**src/rtl/mux_arbiter_4x1_pkg.sv**
```systemverilog
// Shared types and constants for the 4-to-1 round-robin mux arbiter.
package mux_arb_pkg;

  localparam int N_REQ = 4;
  localparam int IDX_W = 2;

  typedef enum logic [0:0] {
    ST_IDLE  = 1'b0,
    ST_GRANT = 1'b1
  } state_e;

  // Hold counter width: max(1, clog2(max_hold)).
  function automatic int cnt_width(input int max_hold);
    int w;
    w = $clog2(max_hold);
    return (w < 1) ? 1 : w;
  endfunction

endpackage

```
**src/rtl/mux_arbiter_4x1_if.sv**
```systemverilog
// Requester/data bus of the mux arbiter. The master side drives requests and
// operands; the slave side (the arbiter) returns grant, select and the
// registered operand. dbg_state/dbg_cnt expose the FSM for observation.
// Handshake: a source k holding req[k] high is served while gnt[k] is high;
// y carries valid data whenever y_valid is high. Dropping req releases the grant.
interface mux_arbiter_4x1_if
  import mux_arb_pkg::*;
#(
  parameter int WIDTH    = 32,
  parameter int MAX_HOLD = 8
);
  localparam int CNT_W = cnt_width(MAX_HOLD);

  logic [N_REQ-1:0] req;
  logic [WIDTH-1:0] i0;
  logic [WIDTH-1:0] i1;
  logic [WIDTH-1:0] i2;
  logic [WIDTH-1:0] i3;
  logic [N_REQ-1:0] gnt;
  logic [IDX_W-1:0] sel;
  logic [WIDTH-1:0] y;
  logic             y_valid;
  state_e           dbg_state;
  logic [CNT_W-1:0] dbg_cnt;

  modport master (
    output req, i0, i1, i2, i3,
    input  gnt, sel, y, y_valid, dbg_state, dbg_cnt
  );

  modport slave (
    input  req, i0, i1, i2, i3,
    output gnt, sel, y, y_valid, dbg_state, dbg_cnt
  );

endinterface

```
**src/rtl/mux_arbiter_4x1_rr_picker.sv**
```systemverilog
// Combinational round-robin picker: scans last+1 .. last+4 (mod 4) and
// returns the first set bit of the vector.
module rr_picker
  import mux_arb_pkg::*;
(
  input  logic [N_REQ-1:0] i_vec,
  input  logic [IDX_W-1:0] i_last,
  output logic [IDX_W-1:0] o_idx,
  output logic             o_found
);

  // First set bit in rotating order starting just after the last winner.
  always_comb begin
    logic [IDX_W-1:0] w_cand;
    o_idx   = '0;
    o_found = 1'b0;
    w_cand  = '0;
    for (int k = 1; k <= N_REQ; k++) begin
      w_cand = i_last + IDX_W'(k);
      if (!o_found && i_vec[w_cand]) begin
        o_idx   = w_cand;
        o_found = 1'b1;
      end
    end
  end

endmodule

```
**src/rtl/mux_arbiter_4x1.sv**
```systemverilog
// Round-robin arbiter and sequencer for the shared 4-to-1 operand mux.
// Grants one requester at a time, limits consecutive ownership to MAX_HOLD
// cycles when others wait, and registers the selected operand with a valid flag.
module mux_arbiter_4x1
  import mux_arb_pkg::*;
#(
  parameter int WIDTH    = 32,
  parameter int MAX_HOLD = 8
)(
  input  logic              clk,
  input  logic              rst_n,
  mux_arbiter_4x1_if.slave  bus
);

  localparam int               CNT_W   = cnt_width(MAX_HOLD);
  localparam logic [CNT_W-1:0] CNT_MAX = CNT_W'(MAX_HOLD - 1);

  state_e           r_state;
  logic [N_REQ-1:0] r_gnt;
  logic [IDX_W-1:0] r_sel;
  logic [IDX_W-1:0] r_last;
  logic [CNT_W-1:0] r_cnt;
  logic [WIDTH-1:0] r_y;
  logic             r_y_valid;

  logic [N_REQ-1:0] w_owner_oh;
  logic [N_REQ-1:0] w_others;
  logic [N_REQ-1:0] w_pick_vec;
  logic [IDX_W-1:0] w_win;
  logic             w_found;
  logic             w_serve;
  logic [WIDTH-1:0] w_sel_data;

  assign w_owner_oh = N_REQ'(1) << r_sel;
  assign w_others   = bus.req & ~w_owner_oh;
  // One picker serves both cases: fresh pick from IDLE, hand-off in GRANT.
  assign w_pick_vec = (r_state == ST_GRANT) ? w_others : bus.req;
  assign w_serve    = |(r_gnt & bus.req);

  rr_picker u_picker (
    .i_vec   (w_pick_vec),
    .i_last  (r_last),
    .o_idx   (w_win),
    .o_found (w_found)
  );

  // Operand select from the registered owner index.
  always_comb begin
    w_sel_data = bus.i0;
    case (r_sel)
      2'd0:    w_sel_data = bus.i0;
      2'd1:    w_sel_data = bus.i1;
      2'd2:    w_sel_data = bus.i2;
      default: w_sel_data = bus.i3;
    endcase
  end

  // Arbitration FSM: grant, hold counter, forced rotation and release.
  always_ff @(posedge clk) begin
    if (!rst_n) begin
      r_state <= ST_IDLE;
      r_gnt   <= '0;
      r_sel   <= '0;
      r_last  <= 2'd3;
      r_cnt   <= '0;
    end else begin
      case (r_state)
        ST_IDLE: begin
          if (w_found) begin
            r_state <= ST_GRANT;
            r_gnt   <= N_REQ'(1) << w_win;
            r_sel   <= w_win;
            r_last  <= w_win;
            r_cnt   <= '0;
          end
        end
        default: begin
          if (!bus.req[r_sel] || (r_cnt == CNT_MAX)) begin
            if (w_found) begin
              // Owner released or used up its hold budget with others waiting.
              r_gnt  <= N_REQ'(1) << w_win;
              r_sel  <= w_win;
              r_last <= w_win;
              r_cnt  <= '0;
            end else if (!bus.req[r_sel]) begin
              // Nobody left: drop to idle, select keeps its value.
              r_state <= ST_IDLE;
              r_gnt   <= '0;
              r_cnt   <= '0;
            end else begin
              // Sole requester at the limit keeps the grant; counter wraps.
              r_cnt <= '0;
            end
          end else begin
            r_cnt <= r_cnt + CNT_W'(1);
          end
        end
      endcase
    end
  end

  // Output register: capture the owner's operand while it is still requesting.
  always_ff @(posedge clk) begin
    if (!rst_n) begin
      r_y       <= '0;
      r_y_valid <= 1'b0;
    end else begin
      r_y_valid <= w_serve;
      if (w_serve) begin
        r_y <= w_sel_data;
      end
    end
  end

  assign bus.gnt       = r_gnt;
  assign bus.sel       = r_sel;
  assign bus.y         = r_y;
  assign bus.y_valid   = r_y_valid;
  assign bus.dbg_state = r_state;
  assign bus.dbg_cnt   = r_cnt;

endmodule

```
**src/flat_wrapper.sv**
```systemverilog
// flat-port wrapper written by rule: the top's interface ports become plain ports
module mux_arbiter_4x1_flat import mux_arb_pkg::*;
#(
  parameter int WIDTH    = 32,
  parameter int MAX_HOLD = 8
)
  (clk, rst_n, bus_req, bus_i0, bus_i1, bus_i2, bus_i3, bus_gnt, bus_sel, bus_y, bus_y_valid, bus_dbg_state, bus_dbg_cnt);
  mux_arbiter_4x1_if #(.WIDTH(WIDTH), .MAX_HOLD(MAX_HOLD)) bus_i ();
  input  logic clk;
  input  logic rst_n;
  input wire logic [$bits(bus_i.req)-1:0] bus_req;
  input wire logic [$bits(bus_i.i0)-1:0] bus_i0;
  input wire logic [$bits(bus_i.i1)-1:0] bus_i1;
  input wire logic [$bits(bus_i.i2)-1:0] bus_i2;
  input wire logic [$bits(bus_i.i3)-1:0] bus_i3;
  output wire logic [$bits(bus_i.gnt)-1:0] bus_gnt;
  output wire logic [$bits(bus_i.sel)-1:0] bus_sel;
  output wire logic [$bits(bus_i.y)-1:0] bus_y;
  output wire logic [$bits(bus_i.y_valid)-1:0] bus_y_valid;
  output wire logic [$bits(bus_i.dbg_state)-1:0] bus_dbg_state;
  output wire logic [$bits(bus_i.dbg_cnt)-1:0] bus_dbg_cnt;
  assign bus_i.req = bus_req;
  assign bus_i.i0 = bus_i0;
  assign bus_i.i1 = bus_i1;
  assign bus_i.i2 = bus_i2;
  assign bus_i.i3 = bus_i3;
  assign bus_gnt = bus_i.gnt;
  assign bus_sel = bus_i.sel;
  assign bus_y = bus_i.y;
  assign bus_y_valid = bus_i.y_valid;
  assign bus_dbg_state = bus_i.dbg_state;
  assign bus_dbg_cnt = bus_i.dbg_cnt;
  mux_arbiter_4x1 #(.WIDTH(WIDTH), .MAX_HOLD(MAX_HOLD)) u_core (.clk(clk), .rst_n(rst_n), .bus(bus_i));
endmodule
```
**config.mk**
```make
export PLATFORM = asap7
export DESIGN_NAME = mux_arbiter_4x1_flat
export DESIGN_NICKNAME = d
export VERILOG_FILES = /design/src/rtl/mux_arbiter_4x1_pkg.sv /design/src/rtl/mux_arbiter_4x1_if.sv /design/src/rtl/mux_arbiter_4x1_rr_picker.sv /design/src/rtl/mux_arbiter_4x1.sv /design/src/flat_wrapper.sv
export SDC_FILE = /design/constraint.sdc
export NUM_CORES = 1
export LEC_CHECK = 0
export BUFFER_PORTS_ARGS = -buffer_cell BUFx2_ASAP7_75t_R
export CORE_ASPECT_RATIO = 1.1
export CORE_MARGIN = 1
export CORE_UTILIZATION = 53
export CORNER = WC
export CTS_CLUSTER_SIZE = 30
export DETAILED_ROUTE_END_ITERATION = 12
export GPL_TIMING_DRIVEN = 0
export HOLD_SLACK_MARGIN = 12.0
export PLACE_DENSITY_LB_ADDON = 0.08
export SLEW_MARGIN = 20
export SYNTH_ARGS = -nofsm -noshare
export SYNTH_HDL_FRONTEND = slang
export SYNTH_HIERARCHICAL = 1
export SYNTH_MINIMUM_KEEP_SIZE = 0
export SYNTH_SLANG_ARGS = --single-unit
export TNS_END_PERCENT = 50
```
**constraint.sdc**
```tcl
# times in ps, capacitances in fF
create_clock -name clk -period 1053 [get_ports clk]
set_clock_uncertainty 5 [all_clocks]
set_input_delay 52.65 -clock clk [delete_from_list [all_inputs] [get_ports clk]]
set_output_delay 52.65 -clock clk [all_outputs]
set_load 0.5 [all_outputs]
```
==> results.cfg, run 1 <==
[cts]
cts_setup_buffers = 0
cts_num_sinks = 45
clockBufferDepth = 2
cts.repair.resized = 0
path_clk_slew_ps = 66
holdBufCountCts = 15
clock_latency_ps = 85
numCtsBuffers = 5
root_buffer = BUFx2
cts_tree = done
h-tree-depth = 2

[synthesis]
synth_warnings = 34
yosysMostFrequentCell = INVx1
synth_top_area_share = 0.268
netlist_top_cells_count = INVx1 (77), AO21x1 (50), DFFHQNx1 (45)
synthCells = 437
synth.distinct_cells = 31
postSynth.asyncResetShare = 0
synth_seq_cells = 45
synth_top_area_cell = DFFHQNx1
syn_area_um2 = 48.9
yosysSeqAreaShare = 0.268
netlist_top_cells_area = DFFHQNx1 (27%), AO21x1 (8.9%), OA211x2 (8.1%)
ys.flop_type = DFFHQNx1
syn_nets = 571
postSynthAreaPerCell_um2 = 0.112

[worst_setup_path]
cp-start-kind = flop
cp-end-kind = flop
reg2reg_from = u_core/bus.sel[0]
critPathLaunch = u_core/bus.sel[0]
crit_required_ps = 1120
cp_max_fo = 10
arrival_ps = 707
critPathKind = reg -> reg

[timing]
setup_viol = 0
tns_ps = 0
maxSlewViolCount = 0
period_share = 0.608
relSlewSlack = 0.599
rsz0062_at_grt = false
fmax_mhz = 1560
fin_hold_ws_ps = 17.2
hold_viol_final = 0
fin_crit_ps = 640
worst_pin_slew_ps = 128

[drt]
vias = 4576
detail-route-antenna-nets = 0
vias_per_cell = 6.35
dr.pass1.iters = 4
wl_per_cell_um = 1.77
drt_wl_total_um = 1280
drtIter0Drc = 80
drc = 0

[floorplanning]
initial_core_util = 0.537
die_w_um = 11.2
io_pins = 177
die_h_um = 12.1
die_area_um2 = 135
rows = 37
core_um2 = 91.2

[cells_and_area]
multi_input_area_um2 = 28.6
antennaDiodeCount = 0
nFillCells = 521
syn_to_final_growth_pct = 36.2
final_layout_size_suffix_gt1_frac = 0.547
seqCellArea_um2 = 13.1
stdcell_area_um2 = 66.7
final_cells = 721
nets = 780

[place]
portBuffers = 176
hpwl_um = 1030
post-place-cells = 687
place_area_um2 = 63.9
place_congestion = 0.544

[pwr]
ir_drop_mv = 0.880
p_total_w = 0.000190
power.leakage_nw = 858
power.density_mw_per_mm2 = 2850

[global_routing]
grt_max_degree = 14
grt_pass1_vias = 4570
track_usage = 0.114
grt_pass1_wl_um = 2000
overflow = 0

[worst_hold_path]
min-delay-path-class = in -> reg
worstHoldStart = bus_i0[3]

[run]
cap_violations = 0

[run_status]
run_status = finished clean
[per-stage QoR]
stage | util | setup slack (ps)
after floorplan | - | 470
after global placement | 0.701 | 425
after detailed placement | 0.701 | 424
after CTS | 0.723 | 418
after global routing | 0.731 | 392
final | 0.731 | 413
[cells by family after synthesis]
kind of cell    synth area share
buf+inv                    0.147
simple gates               0.204
compound gates             0.381
flops                      0.268
[worst paths after layout]
| check | slack [ps] | endpoint | depth (start not counted) |
|---|---|---|---|
| worst max-delay path | 413 | u_core/bus.sel[1] | 11 |
| worst min-delay path | 17 | u_core/bus.y[3] | 4 |
| worst max register to register | 413 | u_core/bus.sel[1] | 11 |
| worst min register to register | 70 | u_core/bus.y[19] | 1 |
[flip-flops by register name, indices dropped and copies added (netlist names)]
register and count:
u_core/bus.dbg_cnt 3, u_core/bus.dbg_state 1, u_core/bus.y_valid 1, u_core/bus.sel 2
u_core/bus.gnt 4, u_core/bus.y 32, u_core/r_last 2
[final cells by class]
class	instances	share of cell area
Multi-Input combinational cell	277	0.429
Inverter	82	0.0555
Timing Repair Buffer	202	0.221
Sequential cell	45	0.197
Clock buffer	8	0.0127
Tap cell	74	0.0324
Buffer	33	0.0523
[metal layers]
layer,wire length [um],part of all wire,track usage
M2,441,0.35,0.231
M3,596,0.47,0.230
M4,143,0.11,0.0424
M5,94,0.074,0.0531
M6,0,0,0
M7,0,0,0
[power by group]
part / total [W] / internal, W / switching (W) / leakage (nW)
combinational: 0.000106 / 0.0000548 / 0.0000503 / 723
clock: 0.0000238 / 0.0000108 / 0.0000130 / 14.1
sequential: 0.0000601 / 0.0000546 / 0.00000544 / 121
[worst max-delay path, stage by stage, from the launching register on]
cell	delay, ps
DFFHQNx1	87
BUFx3	42
INVx3	25
BUFx3	44
BUFx2	62
OA21x2	52
OR4x1	88
NAND2x1	32
AOI211x1	21
AOI221x1	70
OR2x2	56
AND3x1	36
[cells in the final DEF, fill, tap and decap left out]
cell and n:
INVx2 2, INVx3 3, BUFx4f 3, BUFx6f 4, AO22x1 2, BUFx3 6, AO32x1 1, AOI21x1 2
BUFx2 225, AND3x1 6, BUFx10 2, BUFx12f 3, AND2x2 18, INVx1 77, NAND2x2 1, OR2x2 36
OA222x2 1, OR3x1 2, AO21x2 1, AO21x1 50, OAI21x1 28, NOR2x1 10, OAI22x1 27, OA21x2 15
AOI211x1 2, AND4x1 7, AOI221x1 1, NAND2x1 31, AO221x1 1, OA211x2 34, OR4x1 1, DFFHQNx1 45
No activity file was read; power rests on OpenSTA's default activity.
==> inputs of run 2 (changes only) <==
--- a/config.mk
+++ b/config.mk
@@ -5,10 +5,11 @@
 export SDC_FILE = /design/constraint.sdc
 export NUM_CORES = 1
 export LEC_CHECK = 0
+export ABC_AREA = 1
 export BUFFER_PORTS_ARGS = -buffer_cell BUFx2_ASAP7_75t_R
 export CORE_ASPECT_RATIO = 1.1
 export CORE_MARGIN = 1
-export CORE_UTILIZATION = 53
+export CORE_UTILIZATION = 45
 export CORNER = WC
 export CTS_CLUSTER_SIZE = 30
 export DETAILED_ROUTE_END_ITERATION = 12
==> constraint.sdc (replaced) <==
# times in ps, capacitances in fF
create_clock -name clk -period 585 [get_ports clk]
set_clock_uncertainty 5 [all_clocks]
set_input_delay 29.25 -clock clk [delete_from_list [all_inputs] [get_ports clk]]
set_output_delay 29.25 -clock clk [all_outputs]
set_load 0.5 [all_outputs]
==> run 2 against run 1 <==
Against the previous run:
- highest routed layer unchanged
- final cell count rose by 8.9%
- critical path depth rose by 5
- largest cell class unchanged
- die area rose by 18%
==> results.cfg, run 2 <==
[run_status]
run_status = finished clean

[place]
place_area_um2 = 66.1
hpwl_um = 1130
place_congestion = 0.562
post-place-cells = 652
portBuffers = 175

[synthesis]
ys.flop_type = DFFHQNx1
netlist_top_cells_count = INVx1 (53), DFFHQNx1 (45), OAI21x1 (37)
synthCells = 397
synth_top_area_share = 0.259
postSynthAreaPerCell_um2 = 0.128
yosysSeqAreaShare = 0.259
yosysMostFrequentCell = INVx1
synth_warnings = 34
netlist_top_cells_area = DFFHQNx1 (26%), AOI221x1 (11%), OAI21x1 (8.5%)
postSynth.asyncResetShare = 0
synth_seq_cells = 45
synth_top_area_cell = DFFHQNx1
syn_area_um2 = 50.7
synth.distinct_cells = 30
syn_nets = 531

[global_routing]
grt_max_degree = 20
grt_pass1_vias = 4815
grt_pass1_wl_um = 2290
overflow = 0
track_usage = 0.111

[drt]
vias = 4849
vias_per_cell = 6.18
dr.pass1.iters = 3
wl_per_cell_um = 1.86
drt_wl_total_um = 1460
drtIter0Drc = 59
drc = 0
detail-route-antenna-nets = 0

[timing]
period_share = 0.970
setup_viol = 0
relSlewSlack = 0.710
tns_ps = 0
hold_viol_final = 0
fmax_mhz = 1760
worst_pin_slew_ps = 92.8
fin_crit_ps = 567
maxSlewViolCount = 0

[pwr]
ir_drop_mv = 2.94
p_total_w = 0.000567
clkPwrFrac = 0.091
power.leakage_nw = 960
p_sw_w = 0.000234
p_sw_frac = 0.413
power_frac_comb = 0.679
p_int_w = 0.000331
p_seq_frac = 0.231
power.density_mw_per_mm2 = 7370

[cells_and_area]
final_layout_size_suffix_gt1_frac = 0.563
stdcell_area_um2 = 76.9
seqCellArea_um2 = 13.1
largest_register_ffs = 32
final_common_cell = BUFx2
antennaDiodeCount = 0
final_cell_mix = BUFx2 (313), INVx1 (50), DFFHQNx1 (45)
syn_to_final_growth_pct = 51.7
final_cells = 785
nFillCells = 609
nets = 838
final_core_util = 0.709
multi_input_area_um2 = 31.8

[worst_setup_path]
arrival_ps = 623
critPathMaxStageDelay_ps = 85
cp-start-kind = flop
cp_max_fo = 19
path_buf_inv = 5
crit_required_ps = 641
critPathKind = reg -> reg
critical_path.cell_chain = BUFx6f, NOR2x2, BUFx12f, INVx1, OA21x2, NAND2x1, NAND2x2, NOR2x2, BUFx3, AOI211x1, NOR2x1, NAND2x2, INVx1, AND3x1, NAND3x1, AOI21x1
cp-end-kind = flop
cp_slowest_cell = DFFHQNx1
critPathTopFamily = simple AND/OR/NAND/NOR gates

[run]
cap_violations = 0

[worst_hold_path]
min-delay-path-class = in -> reg

[cts]
h-tree-depth = 2
cts_tree = done
path_clk_slew_ps = 38
cts_num_sinks = 45
clock_latency_ps = 82
root_buffer = BUFx4
numCtsBuffers = 5
clockBufferDepth = 2

[floorplanning]
io_pins = 177
die_w_um = 12.1
die_area_um2 = 159
initial_core_util = 0.467
core_um2 = 108
die_h_um = 13.1
rows = 40
==> run 2: area by class of cell <==
class                   count  share of cell area
flip-flops and latches     45               0.171
multi-input cells         262               0.413
well taps                  80              0.0303
clock buffers               8              0.0142
plain buffers              22              0.0408
repair buffers            303               0.288
inverters                  65              0.0432
==> run 2: timing repair <==
action	in CTS	in global routing
setup endpoints to repair	11	5
pin swaps	2	6
gates resized for setup	10	5
hold endpoints to repair	34	0
hold buffers	114	0
setup buffers	3	11
==> run 2: per-layer routing <==
layer  track usage  routed length (um)  up-vias
M1               -                   -     1973
M3           0.232                 721      321
M6               0                   0        0
M2           0.226                 508     2445
M5          0.0503                 108        0
M7               0                   0        -
M4          0.0299                 120      110
==> run 2: metrics by stage <==
stage                     setup WS (ps)  hold WS, ps
after floorplan                    2.65         37.6
after global placement            -42.1         64.7
after detailed placement          -49.5         65.9
after CTS                          2.24         12.7
after global routing              -1.35         12.6
final                              17.7         15.4
==> run 2: power groups by stage <==
stage	combinational (W)	clock, W	sequential, W
global route	0.000403	0.0000542	0.000132
global placement	0.000322	0	0.000134
detailed placement	0.000326	0	0.000135
finish	0.000385	0.0000514	0.000131
floorplan	0.000258	0	0.000134
CTS	0.000372	0.0000519	0.000131
==> run 2: path summary, 6_finish.rpt <==
| check | startpoint | slack [ps] | endpoint | cells past startpoint |
|---|---|---|---|---|
| setup / recovery | u_core/bus.sel[1] | 18 | u_core/bus.gnt[1] | 16 |
| hold / removal | rst_n | 15 | u_core/bus.y_valid | 3 |
| setup reg to reg | u_core/bus.sel[1] | 18 | u_core/bus.gnt[1] | 16 |
| hold reg to reg | u_core/bus.y[22] | 93 | u_core/bus.y[22] | 2 |
==> run 2: worst reg2reg max path, stage delays in order, from the launching register on <==
cell and delay (ps):
DFFHQNx1 85, BUFx6f 41, NOR2x2 27, BUFx12f 39, INVx1 18, OA21x2 44, NAND2x1 28, NAND2x2 26
NOR2x2 27, BUFx3 31, AOI211x1 16, NOR2x1 32, NAND2x2 22, INVx1 21, AND3x1 43, NAND3x1 20
AOI21x1 21
==> run 2: logic make-up (layout without fill, tap and decap cells) <==
kind of cell	count (synthesis)	after routing	synth area share
buffers and inverters	90	398	0.121
AOI/OAI and AO/OA	147	147	0.375
xor gates and xnor gates	1	1	0.00345
DFF	45	45	0.259
and+or+nand+nor	114	114	0.242
==> inputs of run 3 (changes only) <==
--- a/config.mk
+++ b/config.mk
@@ -8,14 +8,14 @@
 export ABC_AREA = 1
 export BUFFER_PORTS_ARGS = -buffer_cell BUFx2_ASAP7_75t_R
 export CORE_ASPECT_RATIO = 1.1
-export CORE_MARGIN = 1
+export CORE_MARGIN = 0.75
 export CORE_UTILIZATION = 45
 export CORNER = WC
 export CTS_CLUSTER_SIZE = 30
 export DETAILED_ROUTE_END_ITERATION = 12
 export GPL_TIMING_DRIVEN = 0
 export HOLD_SLACK_MARGIN = 12.0
-export PLACE_DENSITY_LB_ADDON = 0.08
+export PLACE_DENSITY_LB_ADDON = 0.2
 export SLEW_MARGIN = 20
 export SYNTH_ARGS = -nofsm -noshare
 export SYNTH_HDL_FRONTEND = slang
==> run 3 against run 2 <==
Against the previous run:
- setup slack gained 3.0 ps
- power shrank 1.5%
- utilization shrank 2.0 points
- combinational power is essentially flat
- non-clock buffer count grew 5
- clock power shrank 22%
- sequential share of layout area is essentially flat
- sequential power is essentially flat
- final cell count grew 0.89%
- first-iteration DRC count grew 12%
- global-route usage grew 1.0 points
- critical path type unchanged
==> results.cfg, run 3 (synthesis gave the netlist of run 2 again) <==
[run_status]
run_status = finished clean

[timing]
rsz0062_at_grt = false
period_share = 0.965
setup_viol = 0
maxSlewViolCount = 0
relSlewSlack = 0.710
fin_crit_ps = 564
tns_ps = 0
setup_slack_ps = 20.7
fmax_mhz = 1770
hold_viol_final = 0
worst_pin_slew_ps = 92.8

[drt]
drtIter0Drc = 66
vias_per_cell = 6.40
dr.pass1.iters = 4
wl_per_cell_um = 1.84
drc = 0
drt_wl_total_um = 1450
detail-route-antenna-nets = 0
vias = 5072

[pwr]
p_total_w = 0.000558
power.leakage_nw = 961
ir_drop_mv = 3.57
power.density_mw_per_mm2 = 7250

[global_routing]
grt-busiest-layer = M3
grt_max_degree = 20
grtUsagem3 = 0.265
grt_util_m2 = 0.246
grt_pass1_wl_um = 2310
track_usage = 0.121
grt_pass1_vias = 5030
grt_use_m4 = 0.0361
overflow = 0

[worst_setup_path]
crit_required_ps = 648
cp_common_cell = NAND2x1
cp-end-kind = flop
cp-start-kind = flop
critPathMaxStageDelay_ps = 92
arrival_ps = 627
critical_path.cell_chain = BUFx6f, AND2x6, INVx1, OA21x2, INVx1, NAND2x1, NAND2x1, NAND2x1, OR3x2, INVx3, AND3x1, AO21x1, AND3x1
critPathKind = reg -> reg
cp_slowest_cell = DFFHQNx1
critPathTopFamily = simple AND/OR/NAND/NOR gates
path_buf_inv = 4
cp_max_fo = 14

[floorplanning]
rows = 41
core_um2 = 112
die_h_um = 12.6
die_area_um2 = 147
die_w_um = 11.6
io_pins = 177
initial_core_util = 0.453

[cells_and_area]
nets = 843
final_layout_size_suffix_gt1_frac = 0.568
antennaDiodeCount = 0
final_common_cell = BUFx2
final_core_util = 0.689
largest_register_ffs = 32
nFillCells = 560
final_cell_mix = BUFx2 (317), INVx1 (49), DFFHQNx1 (45)
syn_to_final_growth_pct = 52.0
final_cells = 792

[cts]
cts_tree = done
numCtsBuffers = 5
clockBufferDepth = 2
cts_num_sinks = 45
clock_latency_ps = 84
root_buffer = BUFx4
path_clk_slew_ps = 41
h-tree-depth = 2

[place]
place_congestion = 0.584
dp_worst_setup_slack_ps = -59.5
portBuffers = 175
post-place-cells = 654
hpwl_um = 1080

[worst_hold_path]
min-delay-path-class = in -> reg

[run]
cap_violations = 0
-- run 3: cell types whose count changed in the layout (fill, tap and decap cells not counted) --
cell	before	now
AND2x4	3	2
AND2x6	0	1
BUFx2	313	317
BUFx24	1	0
BUFx4f	0	1
INVx1	50	49
INVx2	7	8
INVx3	2	4
INVx4	5	4
-- run 3: path summary, 6_finish.rpt --
kind | startpoint | to | slack [ps] | cells after the start
setup / recovery | u_core/bus.sel[0] | u_core/bus.dbg_cnt[1] | 21 | 13
hold reg to reg | u_core/bus.y[22] | u_core/bus.y[22] | 94 | 2
hold / removal | bus_i2[21] | u_core/bus.y[21] | 19 | 5
setup reg to reg | u_core/bus.sel[0] | u_core/bus.dbg_cnt[1] | 21 | 13
-- run 3: routing by layer --
layer | up-vias | part of all wire | routed length [um]
M1 | 1981 | - | -
M2 | 2613 | 0.33 | 486
M3 | 371 | 0.51 | 747
M4 | 107 | 0.11 | 153
M5 | 0 | 0.045 | 66
M6 | 0 | 0 | 0
M7 | - | 0 | 0
-- run 3: final cells by class --
cell class	instances	area (um^2)	area share
clock buffers	7	0.700	0.00909
repair buffers	309	22.6	0.294
inverters	65	3.32	0.0432
well taps	82	2.39	0.0310
flip-flops and latches	45	13.1	0.170
multi-input cells	262	31.8	0.413
plain buffers	21	2.99	0.0388
clock inverters	1	0.0729	0.000947
-- run 3: repair_timing --
item | 4_1_cts | 5_1_grt
endpoints found under the hold margin | 34 | 0
pin swaps | 4 | 13
endpoints found under the setup margin | 11 | 7
hold buffers | 115 | 0
resized for setup | 6 | 9
setup buffers | 4 | 15
-- run 3: where the power goes --
part / switching (W) / total [W] / leakage, nW / internal, W
clock: 0.0000236 / 0.0000400 / 12.1 / 0.0000164
combinational: 0.000204 / 0.000388 / 828 / 0.000183
sequential: 0.00000990 / 0.000131 / 120 / 0.000121
-- run 3: stage by stage --
step                      hold slack (ps)  area [um^2]
after floorplan                      37.6         51.0
after global placement               65.6         66.2
final                                18.9         77.0
after CTS                            18.5         75.6
after global routing                 17.0         77.0
after detailed placement             65.8         66.2
-- run 3: worst register-to-register path: cells and delay by family (launching register included) --
family	cells	stage delay [ps]
AND/OR/NAND/NOR	7	265
buffers and inverters	4	114
flip-flops	1	92
AO/OA/AOI/OAI	2	73
